<file path="config.mk">
export PLATFORM = ihp-sg13g2
export DESIGN_NAME = servo_pwm_scheduler
export DESIGN_NICKNAME = d
export VERILOG_FILES = /design/src/rtl/servo_pwm_scheduler.sv
export SDC_FILE = /design/constraint.sdc
export NUM_CORES = 1
export LEC_CHECK = 0
export BUFFER_PORTS_ARGS = -buffer_cell sg13g2_buf_2
export CORE_ASPECT_RATIO = 0.9
export CORE_MARGIN = 17
export CORE_UTILIZATION = 45
export CTS_CLUSTER_SIZE = 4
export DETAILED_ROUTE_END_ITERATION = 10
export GPL_TIMING_DRIVEN = 0
export PLACE_DENSITY = 0.64
export SETUP_SLACK_MARGIN = 0.02
export SLEW_MARGIN = 15
export SYNTH_ARGS = -nofsm -noshare
export SYNTH_HDL_FRONTEND = slang
export SYNTH_SLANG_ARGS = --single-unit
</file>
<file path="constraint.sdc">
create_clock -name clk -period 1.45 [get_ports clk]
set_clock_uncertainty 0.05 [all_clocks]
set_input_delay 0.29 -clock clk [delete_from_list [all_inputs] [get_ports clk]]
set_output_delay 0.29 -clock clk [all_outputs]
set_load 0.05 [all_outputs]
</file>
<file path="src/rtl/servo_pwm_scheduler.sv">
// Multi-channel servo PWM scheduler with a shared tick/frame timebase and double-buffered widths.
// Optional feature: define SERVO_SLEW_EN to rate-limit active width changes per frame.
module servo_pwm_scheduler #(
    parameter int unsigned NCH       = 4,
    parameter int unsigned TICK_DIV  = 100,
    parameter int unsigned PERIOD_US = 20000,
    parameter int unsigned MIN_US    = 1000,
    parameter int unsigned MAX_US    = 2000,
    parameter int unsigned CENTER_US = 1500,
    parameter int unsigned SLEW_STEP = 10
) (
    input  logic           clk,
    input  logic           rst,
    input  logic           cmd_valid,
    output logic           cmd_ready,
    input  logic [2:0]     cmd_ch,
    input  logic [14:0]    cmd_width,
    output logic [NCH-1:0] pwm,
    output logic           frame_start,
    output logic           cmd_err
);

    localparam int unsigned WW = 15;
    localparam int unsigned PW = (TICK_DIV > 1) ? $clog2(TICK_DIV) : 1;

    if (NCH == 0 || NCH > 8 || TICK_DIV == 0 || PERIOD_US > 32768 || MIN_US > MAX_US ||
        MAX_US >= PERIOD_US || CENTER_US > MAX_US || SLEW_STEP == 0) begin : g_bad_cfg
        $error("servo_pwm_scheduler: unsupported parameter set");
    end

    logic [PW-1:0] pre;
    logic [WW-1:0] cnt;
    logic [WW-1:0] shadow [NCH];
    logic [WW-1:0] active [NCH];
    logic          rst_q;
    logic          tick;
    logic          fb;
    logic          accept;
    logic          ch_ok;
    logic [WW-1:0] width_c;

    function automatic logic [WW-1:0] clamp_width(input logic [WW-1:0] w);
        logic [WW-1:0] r;
        r = w;
        if (w == '0)
            r = '0;
        else if (w < WW'(MIN_US))
            r = WW'(MIN_US);
        else if (w > WW'(MAX_US))
            r = WW'(MAX_US);
        return r;
    endfunction

`ifdef SERVO_SLEW_EN
    // Enable/disable transitions bypass the rate limit.
    function automatic logic [WW-1:0] next_width(input logic [WW-1:0] cur, input logic [WW-1:0] tgt);
        logic [WW-1:0] r;
        r = tgt;
        if (cur != '0 && tgt != '0) begin
            if (tgt > cur && (tgt - cur) > WW'(SLEW_STEP))
                r = cur + WW'(SLEW_STEP);
            else if (cur > tgt && (cur - tgt) > WW'(SLEW_STEP))
                r = cur - WW'(SLEW_STEP);
        end
        return r;
    endfunction
`else
    function automatic logic [WW-1:0] next_width(input logic [WW-1:0] cur, input logic [WW-1:0] tgt);
        logic [WW-1:0] unused_cur;
        unused_cur = cur;
        return tgt;
    endfunction
`endif

    // rst_q marks the first cycle out of reset: timebase holds at zero and the frame is announced.
    assign tick      = !rst && !rst_q && (pre == PW'(TICK_DIV - 1));
    assign fb        = tick && (cnt == WW'(PERIOD_US - 1));
    assign cmd_ready = !rst && !fb;
    assign accept    = cmd_valid && cmd_ready;
    assign ch_ok     = {1'b0, cmd_ch} < 4'(NCH);
    assign width_c   = clamp_width(cmd_width);

    always_ff @(posedge clk) begin
        if (rst) begin
            pre         <= '0;
            cnt         <= '0;
            rst_q       <= 1'b1;
            frame_start <= 1'b0;
            cmd_err     <= 1'b0;
            pwm         <= '0;
            for (int i = 0; i < NCH; i++) begin
                shadow[i] <= WW'(CENTER_US);
                active[i] <= WW'(CENTER_US);
            end
        end else begin
            rst_q       <= 1'b0;
            frame_start <= rst_q || fb;
            cmd_err     <= accept && !ch_ok;
            if (!rst_q)
                pre <= tick ? '0 : pre + 1'b1;
            if (tick)
                cnt <= fb ? '0 : cnt + 1'b1;
            for (int i = 0; i < NCH; i++) begin
                if (accept && ch_ok && cmd_ch == 3'(i))
                    shadow[i] <= width_c;
                if (fb)
                    active[i] <= next_width(active[i], shadow[i]);
                pwm[i] <= !rst_q && (active[i] != '0) && (cnt < active[i]);
            end
        end
    end

endmodule

</file>
## Word level (Yosys, flattened, before mapping)

Memories as Yosys holds them, arrays and structs flattened.
Cells that the tools add are included.

| word-level totals | value |
|---|---|
| flip-flop bits (word level) | 29 |
| memory bits (writable) | 120 |
| memories | 2 |
| word-level logic and storage cells | 90 |
| output and inout bits | 7 |
| bits of input ports | 21 |

| cells by class | value |
|---|---|
| mux-type cells | 30 |
| $add $sub $neg | 2 |
| bitwise gates (word level) | 8 |
| $lt $le $gt $ge | 7 |
| equality and inequality tests | 5 |
| reductions and logical operators | 30 |

Memories:

| name | depth | width | rd ports | clocked after memory_dff | wr ports | RTL line | RTL |
|---|---|---|---|---|---|---|---|
| active | 4 | 15 | 4 | 0 | 4 | 34 | `logic [WW-1:0] active [NCH];` |
| shadow | 4 | 15 | 4 | 0 | 4 | 33 | `logic [WW-1:0] shadow [NCH];` |

Operators with widths:

| kind | number |
|---|---|
| 15-bit two-way mux | 12 |
| 15-bit less-than comparator | 4 |
| 15-bit nonzero test | 4 |
| 1-bit logical AND | 19 |
| 1-bit two-way mux | 17 |
| 15-bit by 1-bit adder with 15-bit output (second input constant) | 1 |
| 15-bit equality test (second input constant) | 1 |
| 15-bit by 11-bit > comparator with 1-bit output (second input constant) | 1 |
| 15-bit logical NOT | 1 |
| 15-bit by 10-bit less-than comparator with 1-bit output (second input constant) | 1 |
| 1-bit OR | 8 |
| 7-bit by 1-bit adder with 7-bit output (second input constant) | 1 |
| 7-bit equality test (second input constant) | 1 |
| 7-bit two-way mux | 1 |
| 3-bit by 2-bit equality test with 1-bit output (second input constant) | 2 |
| 1-bit logical NOT | 4 |
| 3-bit by 1-bit equality test with 1-bit output (second input constant) | 1 |
| 3-bit logical NOT | 1 |
| 3-bit less-than comparator (second input constant) | 1 |
| 1-bit logical OR | 1 |

## Longest topological paths before layout

Gate-level depths: netlist (run 1).

| logic depth | value |
|---|---|
| depth after elaboration | 13 |
| mapped depth | 9 |
| depth with buffers taken out | 6 |

## Least setup slack after synthesis (run 1)

Ideal clock, no wire load.

| path | value |
|---|---|
| kind | input-to-output |
| start point | input port rst |
| end point | output port cmd_ready |
| arrival time | 1.174 ns |
| required time | 1.110 ns |
| cell stages on the path | 7 |
| slack | -0.064 ns |
| path buffers | 2 |
| cells stage by stage | nor2b_1 nand3_1 buf_1 nor4_2 or2_1 buf_1 inv_1 |

| between the ends | value |
|---|---|
| cells in the longest elaborated chain, start to end | 6 |

RTL lines:

| item | RTL line | RTL |
|---|---|---|
| start, declared | 13 | `input logic rst,` |
| 1-bit logical NOT * | 76, 78 |  |
| 1-bit logical AND (2 in a row) | 76 | `assign tick = !rst && !rst_q && (pre == PW'(TICK_DIV - 1));` |
| 1-bit logical AND | 77 | `assign fb = tick && (cnt == WW'(PERIOD_US - 1));` |
| 1-bit logical NOT | 78 | `assign cmd_ready = !rst && !fb;` |
| 1-bit logical AND * | 78 |  |
| end, declared | 15 | `output logic cmd_ready,` |

Mark *: on every way between the ends. The rest lies on a longest branch, timed or not.

## Worst setup path after layout (run 1)

| path | value |
|---|---|
| start point | register pre[5] |
| end point | output port cmd_ready |

| between the ends | value |
|---|---|
| cells in the longest elaborated chain, start to end | 5 |

RTL lines:

| item | RTL line | RTL |
|---|---|---|
| start, declared | 31 | `logic [PW-1:0] pre;` |
| start signal, assigned | 100 | `pre <= tick ? '0 : pre + 1'b1;` |
| 7-bit equality test | 76 |  |
| 1-bit logical AND | 76 |  |
| 1-bit logical AND | 77 |  |
| 1-bit logical NOT | 78 |  |
| 1-bit logical AND | 78 |  |

No other way between the ends.

==> impl_results.md, run 1 <==
- N_diodes: 0
- Pre-Repair DR Iteration Count: 4
- Post-route ant nets: 0
- Syn-to-layout area delta: 41.0%
- Row cnt: 38
- Die Y: 183 µm
- Reg2reg path depth: 14
- Setup Crit Path Kind: reg2out
- Vias: 5762
- Slew headroom: 84.6%
- Cell Pwr Density: 583 nW/µm²
- Hold/Removal Path Class: in2reg
- Skew-Pair Late Insertion Delay: 0.37 ns
- Top cells by count, synth: 117 x dfrbpq_1, 99 x o21ai_1, 50 x inv_1, 49 x nor3_1, 47 x a21oi_1
- Share of cells above drive strength 1: 20.2%
- H-tree depth: 5
- Largest net degree at the start of global routing: 17
- Reg-to-reg critical path startpoint: pre[5]
- Failing checks: max-fanout violations, negative setup slack
- CTS tree: done
- Top routing layer in use: Metal4
- Measured slew at the worst slew-check pin: 0.387 ns
- Most common flop cell mapped by yosys: dfrbpq_1
- DR WL/cell: 27.3 µm
- Outcome: complete, but fails checks
- Leak: 641 nW
- Final hold viol count: 0
- Max-fanout violation count: 1
- Final Max Tran Viols: 0
- CP Launch Point: pre[5]
- Die area: 36500 µm²
- Grt ovf: 0
- Yosys warnings: 1
- First-pass GRT wire length: 39800 µm
- Detail Placement HPWL: 19300 µm
- Wire length on Metal4: 1590 µm
- Maximum clock path buffer count: 3
- CTS clk-pin slew, worst paths: 0.02 ns
- Synth area leaders: dfrbpq_1 52%, o21ai_1 8.1%, nor3_1 4.0%
- FMAX: 574 MHz
- Wl on Metal2: 14200 µm
- Tmin final: 1.74 ns
- Clk sink count: 117
- Core outline area: 23700 µm²
- DR iter-0 viols: 371
- GPL Wtd Cong: 0.530
- Unrepaired setup endpoints after global routing: yes
- Setup TNS: -15.83 ns
- Flop-to-flop setup slack: -0.26 ns
- Most frequent cell after synthesis: dfrbpq_1
- Hold Path Sink: cmd_err
- Critical path arrival: 1.40 ns
- DRC viols: 0
- Area fraction of the dominant cell type after synthesis: 51.6%
- Vias in the first global route: 5800
- Netlist cell types: 32
- Max-cap viol count: 0
- Worst reg2reg path endpoint: shadow[2][1]
- HP Start: cmd_valid
- Dominant cell type by area after synthesis: dfrbpq_1
- Syn avg cell area: 15.9 µm²
- Die width: 200 µm
- CP max FO: 4
- Critical Path RT: 1.11 ns
- Num CTS Buffers: 49
- Pre-CTS WS: -0.994 ns
- WHS Path Cells: 2
- Antenna violations before repair: 0
- Sequential share of the synthesized area: 51.6%
- Final net count: 988
- Port bufs: 24
- CP endpoint kind: primary output
- Drt total wl: 26600 µm
- Crit path launch type: register
- Synthesized area: 11100 µm²
- Root Driver: buf_8
- Setup Viol. Count Final: 89
- Post-Place Cell Area: 12500 µm²
- Maximum vdd drop: 9.00 mV
- Worst setup slack after layout: -0.293 ns
- Num ports: 28
- Tap cells: 0
- Register bit total from synthesis: 117
- DR vias/cell: 5.90
- Metal3 WL: 10900 µm
- Crit share post-route: 120%
- Post-route cell area: 15600 µm²
- Starting Density: 46.8%
- Post-Synthesis Cells: 697
- GRT Overall Usage: 9.69%
- Finished Core Util: 66.0%
-- worst max-delay path, stage by stage, from the launching register on --
cell and delay, ns:
dfrbpq_1 0.21, nor2b_2 0.14, nand3_1 0.09, buf_2 0.09
nor4_2 0.17, buf_8 0.12, or2_2 0.09, inv_4 0.04
buf_16 0.08
-- per-layer routing --
layer   track usage (%)  vias up
Metal3             14.6      201
Metal2             24.8     2641
Metal4            0.423        0
Metal5                0        -
Metal1                -     2920
-- repair_timing --
action                                  4_1_cts  5_1_grt
endpoints found under the setup margin      105      107
endpoints found under the hold margin         1        0
gates resized for setup                     107       78
hold buffers                                  1        0
pin swaps                                     8       14
setup buffers                                23       27
-- sequential cells by signal (all words and copies together), names as in the netlist --
signal / count
active: 44
shadow: 44
cnt: 15
pre: 7
pwm: 4
cmd_err: 1
frame_start: 1
rst_q: 1
-- worst max-delay path by stage --
stage                          to  slack, ns  cells after the start
floorplan               cmd_ready       0.03                      7
global placement        cmd_ready      -0.45                      8
detailed placement  active[0][22]      -0.99                     12
CTS                     cmd_ready      -0.32                      8
global route            cmd_ready      -0.40                      7
finish                  cmd_ready      -0.29                      8
-- cells in the final DEF (no fill, tap or decap), types with 5 or more instances in the layout --
cell type	n
nand2b_1	44
o21ai_1	99
nor2_1	42
tiehi	117
inv_1	59
buf_16	34
nor4_1	10
nor4_2	5
and2_1	6
buf_8	62
buf_2	43
nand3b_1	24
nand2_1	13
nor2b_2	5
buf_4	8
nor2b_1	28
xnor2_1	10
nand4_1	8
a221oi_1	8
a22oi_1	7
a21oi_2	10
dfrbpq_2	9
dfrbpq_1	108
nand2_2	14
buf_1	54
xor2_1	8
a21oi_1	37
or2_1	8
nor3_1	47
nand3_1	24
-- kinds of logic after synthesis --
| kind of cell | count (synthesis) | share of synthesized area (%) |
|---|---|---|
| and+or+nand+nor | 292 | 24.6 |
| AOI/OAI and AO/OA | 165 | 14.1 |
| DFF | 117 | 51.6 |
| buffers and inverters | 100 | 6.57 |
| xor gates and xnor gates | 18 | 2.35 |
| muxes | 4 | 0.654 |
| other | 1 | 0.0654 |
-- per-stage QoR --
stage          cells  total power [W]  hold slack, ns
2_1_floorplan    813          0.00440           0.213
3_3_place_gp     837          0.00447           0.226
5_1_grt          976          0.00933          0.0153
6_report         976          0.00911          0.0393
3_5_place_dp     877          0.00449           0.231
4_1_cts          957          0.00910          0.0169
-- area by class of cell --
cell class	instances	area [µm²]
Multi-Input combinational cell	479	4790
Tie cell	117	849
Fill cell	1135	8070
Sequential cell	117	5750
Timing Repair Buffer	108	1780
Buffer	45	635
Clock buffer	49	1500
Clock inverter	11	59.9
Inverter	50	279
-- where the power goes --
group / total [W] / internal, W / switching [W]
registers: 0.00423 / 0.00421 / 0.0000162
clock network: 0.00461 / 0.00329 / 0.00133
logic: 0.000271 / 0.000101 / 0.000170
No activity file was read; power rests on OpenSTA's default activity.
==> run 2: changes to the inputs <==
--- a/config.mk
+++ b/config.mk
@@ -13,8 +13,8 @@
 export DETAILED_ROUTE_END_ITERATION = 10
 export GPL_TIMING_DRIVEN = 0
 export PLACE_DENSITY = 0.64
-export SETUP_SLACK_MARGIN = 0.02
-export SLEW_MARGIN = 15
+export SETUP_SLACK_MARGIN = 0.15
+export SLEW_MARGIN = 10
 export SYNTH_ARGS = -nofsm -noshare
 export SYNTH_HDL_FRONTEND = slang
 export SYNTH_SLANG_ARGS = --single-unit
==> run 2 against run 1 <==
  * The run still ends with max-fanout violations, negative setup slack unresolved
  * Final area up 8.2%
  * Global-route usage is 0.37 points higher
  * Register-to-register slack lost 0.15 ns
  * Total power increased by 0.90%
  * Utilization increased by 5.4 points
  * Critical path type is now reg2reg
  * Critical endpoint is now shadow[2][3]
==> impl_results.md, run 2 (synthesized netlist as in run 1, its figures left out) <==
- GPL Wtd Cong: 0.516 (-2.7%)
- Syn-to-layout area delta: 52.5%
- Outcome: complete, but fails checks
- CTS tree: done
- FMAX: 538 MHz (-6.2%)
- CP endpoint kind: register
- Leak: 616 nW (-3.9%)
- Detail Placement HPWL: 19300 µm (-0.21%)
- Slew headroom: 83.3% (-1.3 points)
- Antenna violations before repair: 0 (unchanged)
- Clock Power Share: 50.7% (about the same)
- DR iter-0 viols: 526 (+42%)
- Net Sw Power: 0.00158 W (+4.2%)
- DR vias/cell: 6.31 (+7.0%)
- Largest net degree at the start of global routing: 17 (unchanged)
- Commonest non-fill, non-tap cell in the layout: tiehi
- Top flop regs: active (44), shadow (44), cnt (15)
- Num CTS Buffers: 49 (unchanged)
- Die width: 200 µm (unchanged)
- CP max stage cell: nand4_1
- Setup Crit Path Kind: reg2reg
- Max-fanout violation count: 1 (unchanged)
- Setup Viol. Count Final: 90 (+1.1%)
- Tot Pwr: 0.00920 W (+0.90%)
- DRC viols: 0 (unchanged)
- Max incr delay on CP: 0.18 ns (-0.03 ns)
- Crit path buffers/inverters: 11 (+7)
- Critical Path RT: 1.65 ns (+0.54 ns)
- Final net count: 1012 (+2.4%)
- Row cnt: 38 (unchanged)
- Port bufs: 24 (unchanged)
- Failing checks: max-fanout violations, negative setup slack
- Share of cells above drive strength 1: 25.3% (+5.1 points)
- Unrepaired setup endpoints after global routing: yes
- Commonest non-fill, non-tap cells in the layout: 117 x tiehi, 109 x dfrbpq_1, 99 x o21ai_1
- H-tree depth: 5 (unchanged)
- Post-route ant nets: 0 (unchanged)
- DR WL/cell: 30.4 µm (+11%)
- Post-route cell area: 16900 µm² (+8.2%)
- Crit-path cells: buf_2, buf_8, nor2_1, nand4_1, nor4_2, buf_8, buf_16, buf_16, buf_16, buf_16, buf_16, nand3b_1, buf_2, buf_8, buf_1, mux2_1
- Worst path top cell family by delay: buffers and inverters
- Tap cells: 0 (unchanged)
- First-pass GRT wire length: 41200 µm (+3.5%)
- Power Internal: 0.00762 W (+0.25%)
- Crit path launch type: register
- Drt total wl: 30400 µm (+14%)
- Core outline area: 23700 µm² (unchanged)
- CTS clk-pin slew, worst paths: 0.02 ns (about the same)
- Tmin final: 1.86 ns (+0.115 ns)
- Vias: 6314 (+9.6%)
- Cell Pwr Density: 543 nW/µm² (-6.7%)
- Critical Path Stages: 16 (+8)
- CP most frequent cell: buf_16
- Root Driver: buf_8
- Placed Cells: 877 (unchanged)
- Die Y: 183 µm (unchanged)
- Combinational share of power: 3.3% (+0.3 points)
- Maximum vdd drop: 10.6 mV (+17%)
- Grt ovf: 0 (unchanged)
- WHS Path Cells: 2 (unchanged)
- Finished Core Util: 71.4% (+5.4 points)
- Post-Place Cell Area: 12500 µm² (+0.23%)
- Switching Share: 17.1% (+0.54 points)
- Clk sink count: 117 (unchanged)
- N_diodes: 0 (unchanged)
- Measured slew at the worst slew-check pin: 0.418 ns (+0.0318 ns)
- Final non-filler cell total: 1000 (+2.5%)
- Reg2reg path depth: 16 (+2)
- Critical path arrival: 2.06 ns (+0.66 ns)
- Skew-Pair Late Insertion Delay: 0.37 ns (about the same)
- Vias in the first global route: 5934 (+2.3%)
- Hold/Removal Path Class: in2reg
- Final hold viol count: 0 (unchanged)
- CP max FO: 8 (+4)
- Num ports: 28 (unchanged)
- Final Max Tran Viols: 0 (unchanged)
- Pre-Repair DR Iteration Count: 5 (+1)
- Starting Density: 46.8% (unchanged)
- Maximum clock path buffer count: 3 (unchanged)
- GRT Overall Usage: 10.1% (+0.37 points)
- Max-cap viol count: 0 (unchanged)
- Crit share post-route: 128% (+7.9 points)
- Die area: 36500 µm² (unchanged)
- Worst setup slack after layout: -0.407 ns (-0.115 ns)
- Setup TNS: -29.88 ns (-14.04 ns)
- Seq pwr share: 46.0% (-0.4 points)
run 2: cell count changes in the layout (fill, tap and decap cells not counted), moves of 4 or more:
cell     previous run  this run
buf_16             34        56
nor3_1             47        33
nor3_2              2        16
a21oi_1            37        27
a21oi_2            10        20
buf_1              54        48
buf_8              62        68
buf_2              43        47
run 2: final cells by class:
cell class / instances / area (µm²)
Buffer: 50 / 1010
Fill cell: 966 / 6790
Clock inverter: 11 / 59.9
Clock buffer: 49 / 1500
Tie cell: 117 / 849
Timing Repair Buffer: 127 / 2510
Sequential cell: 117 / 5750
Inverter: 50 / 290
Multi-Input combinational cell: 479 / 4960
run 2: worst reg2reg max path, stage delays in order, from the launching register on:
cell,delay (ns)
dfrbpq_1,0.16
buf_2,0.08
buf_8,0.09
nor2_1,0.06
nand4_1,0.18
nor4_2,0.16
buf_8,0.12
buf_16,0.07
buf_16,0.06
buf_16,0.06
buf_16,0.06
buf_16,0.06
nand3b_1,0.07
buf_2,0.09
buf_8,0.07
buf_1,0.10
mux2_1,0.17
run 2: final timing paths:
kind | start | slack (ns) | end
setup / recovery | cnt[6] | -0.41 | shadow[2][3]
hold / removal | cmd_ch[2] | 0.06 | cmd_err
hold reg to reg | shadow[0][3] | 0.24 | active[0][3]
setup reg to reg | cnt[6] | -0.41 | shadow[2][3]
run 2: repair_timing:
action / CTS / global route
setup buffers: 36 / 26
hold endpoints to repair: 1 / 0
hold buffers: 1 / 0
setup endpoints to repair: 116 / 113
gates resized for setup: 163 / 106
pin swaps: 16 / 31
run 2: power groups by stage:
stage          Combinational, W  Clock [W]  Sequential, W
5_1_grt                0.000332    0.00484        0.00423
2_1_floorplan          0.000135          0        0.00427
4_1_cts                0.000265    0.00462        0.00423
6_report               0.000306    0.00466        0.00423
3_3_place_gp           0.000217          0        0.00425
3_5_place_dp           0.000233          0        0.00426
run 2: layer usage:
layer,routed length (µm),global-route usage (%),vias to the layer above
Metal5,30,0,-
Metal2,15900,25.3,3006
Metal4,2770,1.12,4
Metal1,-,-,2972
Metal3,11700,15.0,332
run 2: per-stage QoR:
step,setup WS (ns),hold slack [ns]
floorplan,0.0732,0.213
global placement,-0.363,0.223
detailed placement,-0.940,0.227
CTS,-0.373,0.0271
global route,-0.492,0.0326
finish,-0.407,0.0598
==> run 3: changes to the inputs <==
--- a/config.mk
+++ b/config.mk
@@ -12,6 +12,7 @@
 export CTS_CLUSTER_SIZE = 4
 export DETAILED_ROUTE_END_ITERATION = 10
 export GPL_TIMING_DRIVEN = 0
+export MAX_ROUTING_LAYER = Metal4
 export PLACE_DENSITY = 0.64
 export SETUP_SLACK_MARGIN = 0.15
 export SLEW_MARGIN = 10
==> run 3 against run 2 <==
  * Non-clock buffer count shrank 2
  * Worst setup slack lost 0.0032 ns
  * Critical endpoint unchanged
  * Sequential share of layout area is 0.051 points higher
  * Utilization shrank 0.11 points
  * Final cell count decreased by 0.20%
  * First-iteration DRC count fell by 2.7%
  * Critical path depth is the same
  * Final area fell by 0.15%
  * Worst hold slack improved by 0.0014 ns
  * The run still ends with max-fanout violations, negative setup slack unresolved
  * Via count is 0.97% lower
  * Sequential power hardly changed
  * Fmax down 0.17%
==> impl_results.md, run 3 (synthesized netlist as in run 1, its figures left out) <==
- GRT Overall Usage: 13.9% (+3.9 points)
- Critical Path RT: 1.65 ns (about the same)
- Slew headroom: 83.7% (+0.41 points)
- Top flop regs: active (44), shadow (44), cnt (15)
- Row cnt: 38 (unchanged)
- Critical path arrival: 2.06 ns (about the same)
- Pre-Repair DR Iteration Count: 7 (+2)
- Post-Place Cell Area: 12500 µm² (unchanged)
- Commonest non-fill, non-tap cells in the layout: 117 x tiehi, 109 x dfrbpq_1, 99 x o21ai_1
- Wl on Metal2: 16100 µm (+1.7%)
- Cell Pwr Density: 543 nW/µm² (-0.13%)
- Die Y: 183 µm (unchanged)
- Measured slew at the worst slew-check pin: 0.408 ns (-0.0102 ns)
- DRC viols: 0 (unchanged)
- Tap cells: 0 (unchanged)
- Crit-path cells: buf_2, buf_8, nor2_1, nand4_1, nor4_2, buf_8, buf_16, buf_16, buf_16, buf_16, buf_16, nand3b_1, buf_2, buf_8, buf_1, mux2_1
- Metal3 WL: 11600 µm (-1.1%)
- Hold/Removal Path Class: in2reg
- CP max FO: 8 (unchanged)
- Skew-Pair Late Insertion Delay: 0.37 ns (about the same)
- Leak: 614 nW (-0.28%)
- Wire length on Metal4: 2550 µm (-8.0%)
- Setup Viol. Count Final: 90 (unchanged)
- Crit path launch type: register
- Crit path buffers/inverters: 11 (unchanged)
- Max-cap viol count: 0 (unchanged)
- CTS tree: done
- Core outline area: 23700 µm² (unchanged)
- Commonest non-fill, non-tap cell in the layout: tiehi
- Failing checks: max-fanout violations, negative setup slack
- Port bufs: 24 (unchanged)
- Worst setup slack after layout: -0.411 ns (-0.00321 ns)
- Post-route ant nets: 0 (unchanged)
- Final Max Tran Viols: 0 (unchanged)
- N_diodes: 0 (unchanged)
- Setup Crit Path Kind: reg2reg
- Num ports: 28 (unchanged)
- Grt ovf: 0 (unchanged)
- Syn-to-layout area delta: 52.3%
- Min Hold Slack: 0.0611 ns (+0.00136 ns)
- Final net count: 1010 (-0.20%)
- Final hold viol count: 0 (unchanged)
- GPL Wtd Cong: 0.641 (+24%)
- CP most frequent cell: buf_16
- Max incr delay on CP: 0.18 ns (about the same)
- Largest net degree at the start of global routing: 17 (unchanged)
- Crit share post-route: 128% (+0.22 points)
- CTS clk-pin slew, worst paths: 0.02 ns (about the same)
- Post-route cell area: 16900 µm² (-0.15%)
- Worst path top cell family by delay: buffers and inverters
- DR iter-0 viols: 512 (-2.7%)
- Max-fanout violation count: 1 (unchanged)
- Tmin final: 1.86 ns (+0.00321 ns)
- CP max stage cell: mux2_1
- Starting Density: 46.8% (unchanged)
- Pre-CTS WS: -0.940 ns (unchanged)
- Vias in the first global route: 5955 (+0.35%)
- DR WL/cell: 30.3 µm (-0.16%)
- FMAX: 537 MHz (-0.17%)
- CP endpoint kind: register
- Root Driver: buf_8
- H-tree depth: 5 (unchanged)
- Vias: 6253 (-0.97%)
- Num CTS Buffers: 49 (unchanged)
- Tot Pwr: 0.00917 W (-0.28%)
- First-pass GRT wire length: 41400 µm (+0.45%)
- Drt total wl: 30300 µm (-0.36%)
- Outcome: complete, but fails checks
- Maximum vdd drop: 9.99 mV (-5.4%)
- DR vias/cell: 6.27 (-0.77%)
- Unrepaired setup endpoints after global routing: yes
- Die area: 36500 µm² (unchanged)
- Clk sink count: 117 (unchanged)
- Antenna violations before repair: 0 (unchanged)
- Die width: 200 µm (unchanged)
- Placed Cells: 877 (unchanged)
- Share of cells above drive strength 1: 24.9% (-0.35 points)
- Detail Placement HPWL: 19300 µm (unchanged)
- Final non-filler cell total: 998 (-0.20%)
- Maximum clock path buffer count: 3 (unchanged)
run 3: cell count changes in the layout (fill, tap and decap cells not counted), sizes merged:
cell	previous run	this run
buf	225	223
run 3: report_power, final:
group / switching, W / internal (W)
sequential: 0.0000170 / 0.00421
combinational: 0.000188 / 0.000120
clock: 0.00134 / 0.00329
total: 0.00155 / 0.00762
run 3: path summary, 6_finish.rpt:
path	startpoint	end	slack [ns]	cells after the start
min	cmd_ch[2]	cmd_err	0.06	2
min reg2reg	shadow[3][3]	active[0][48]	0.25	2
max reg2reg	cnt[6]	shadow[2][3]	-0.41	16
max	cnt[6]	shadow[2][3]	-0.41	16
run 3: routing by layer:
metal	track usage, %	part of all wire, %
Metal3	15.0	38
Metal2	25.3	53
Metal5	-	0
Metal4	1.20	8.4
run 3: stage by stage:
stage                     util (%)  TNS [ns]
after floorplan                  -         0
after global placement        51.4    -21.21
after detailed placement      52.6    -59.55
after CTS                     66.1    -20.10
after global routing          71.3    -37.33
final                         71.3    -28.52
run 3: area by class of cell:
class | count | area [µm²]
multi-input cells | 479 | 4940
tie cells | 117 | 849
inverters | 50 | 290
fillers | 972 | 6820
repair buffers | 125 | 2500
clock inverters | 11 | 59.9
clock buffers | 49 | 1500
plain buffers | 50 | 1010
flip-flops and latches | 117 | 5750
run 3: timing repair:
action | CTS | global route
setup endpoints to repair | 116 | 113
setup buffers | 36 | 24
gates resized for setup | 163 | 102
hold buffers | 1 | 0
pin swaps | 16 | 30
hold endpoints to repair | 1 | 0
run 3: worst register-to-register path: cells and delay by family, from the launching register on:
kind	cells	stage delay (ns)
flip-flops	1	0.16
AND/OR/NAND/NOR	4	0.46
multiplexers	1	0.18
buffers and inverters	11	0.86
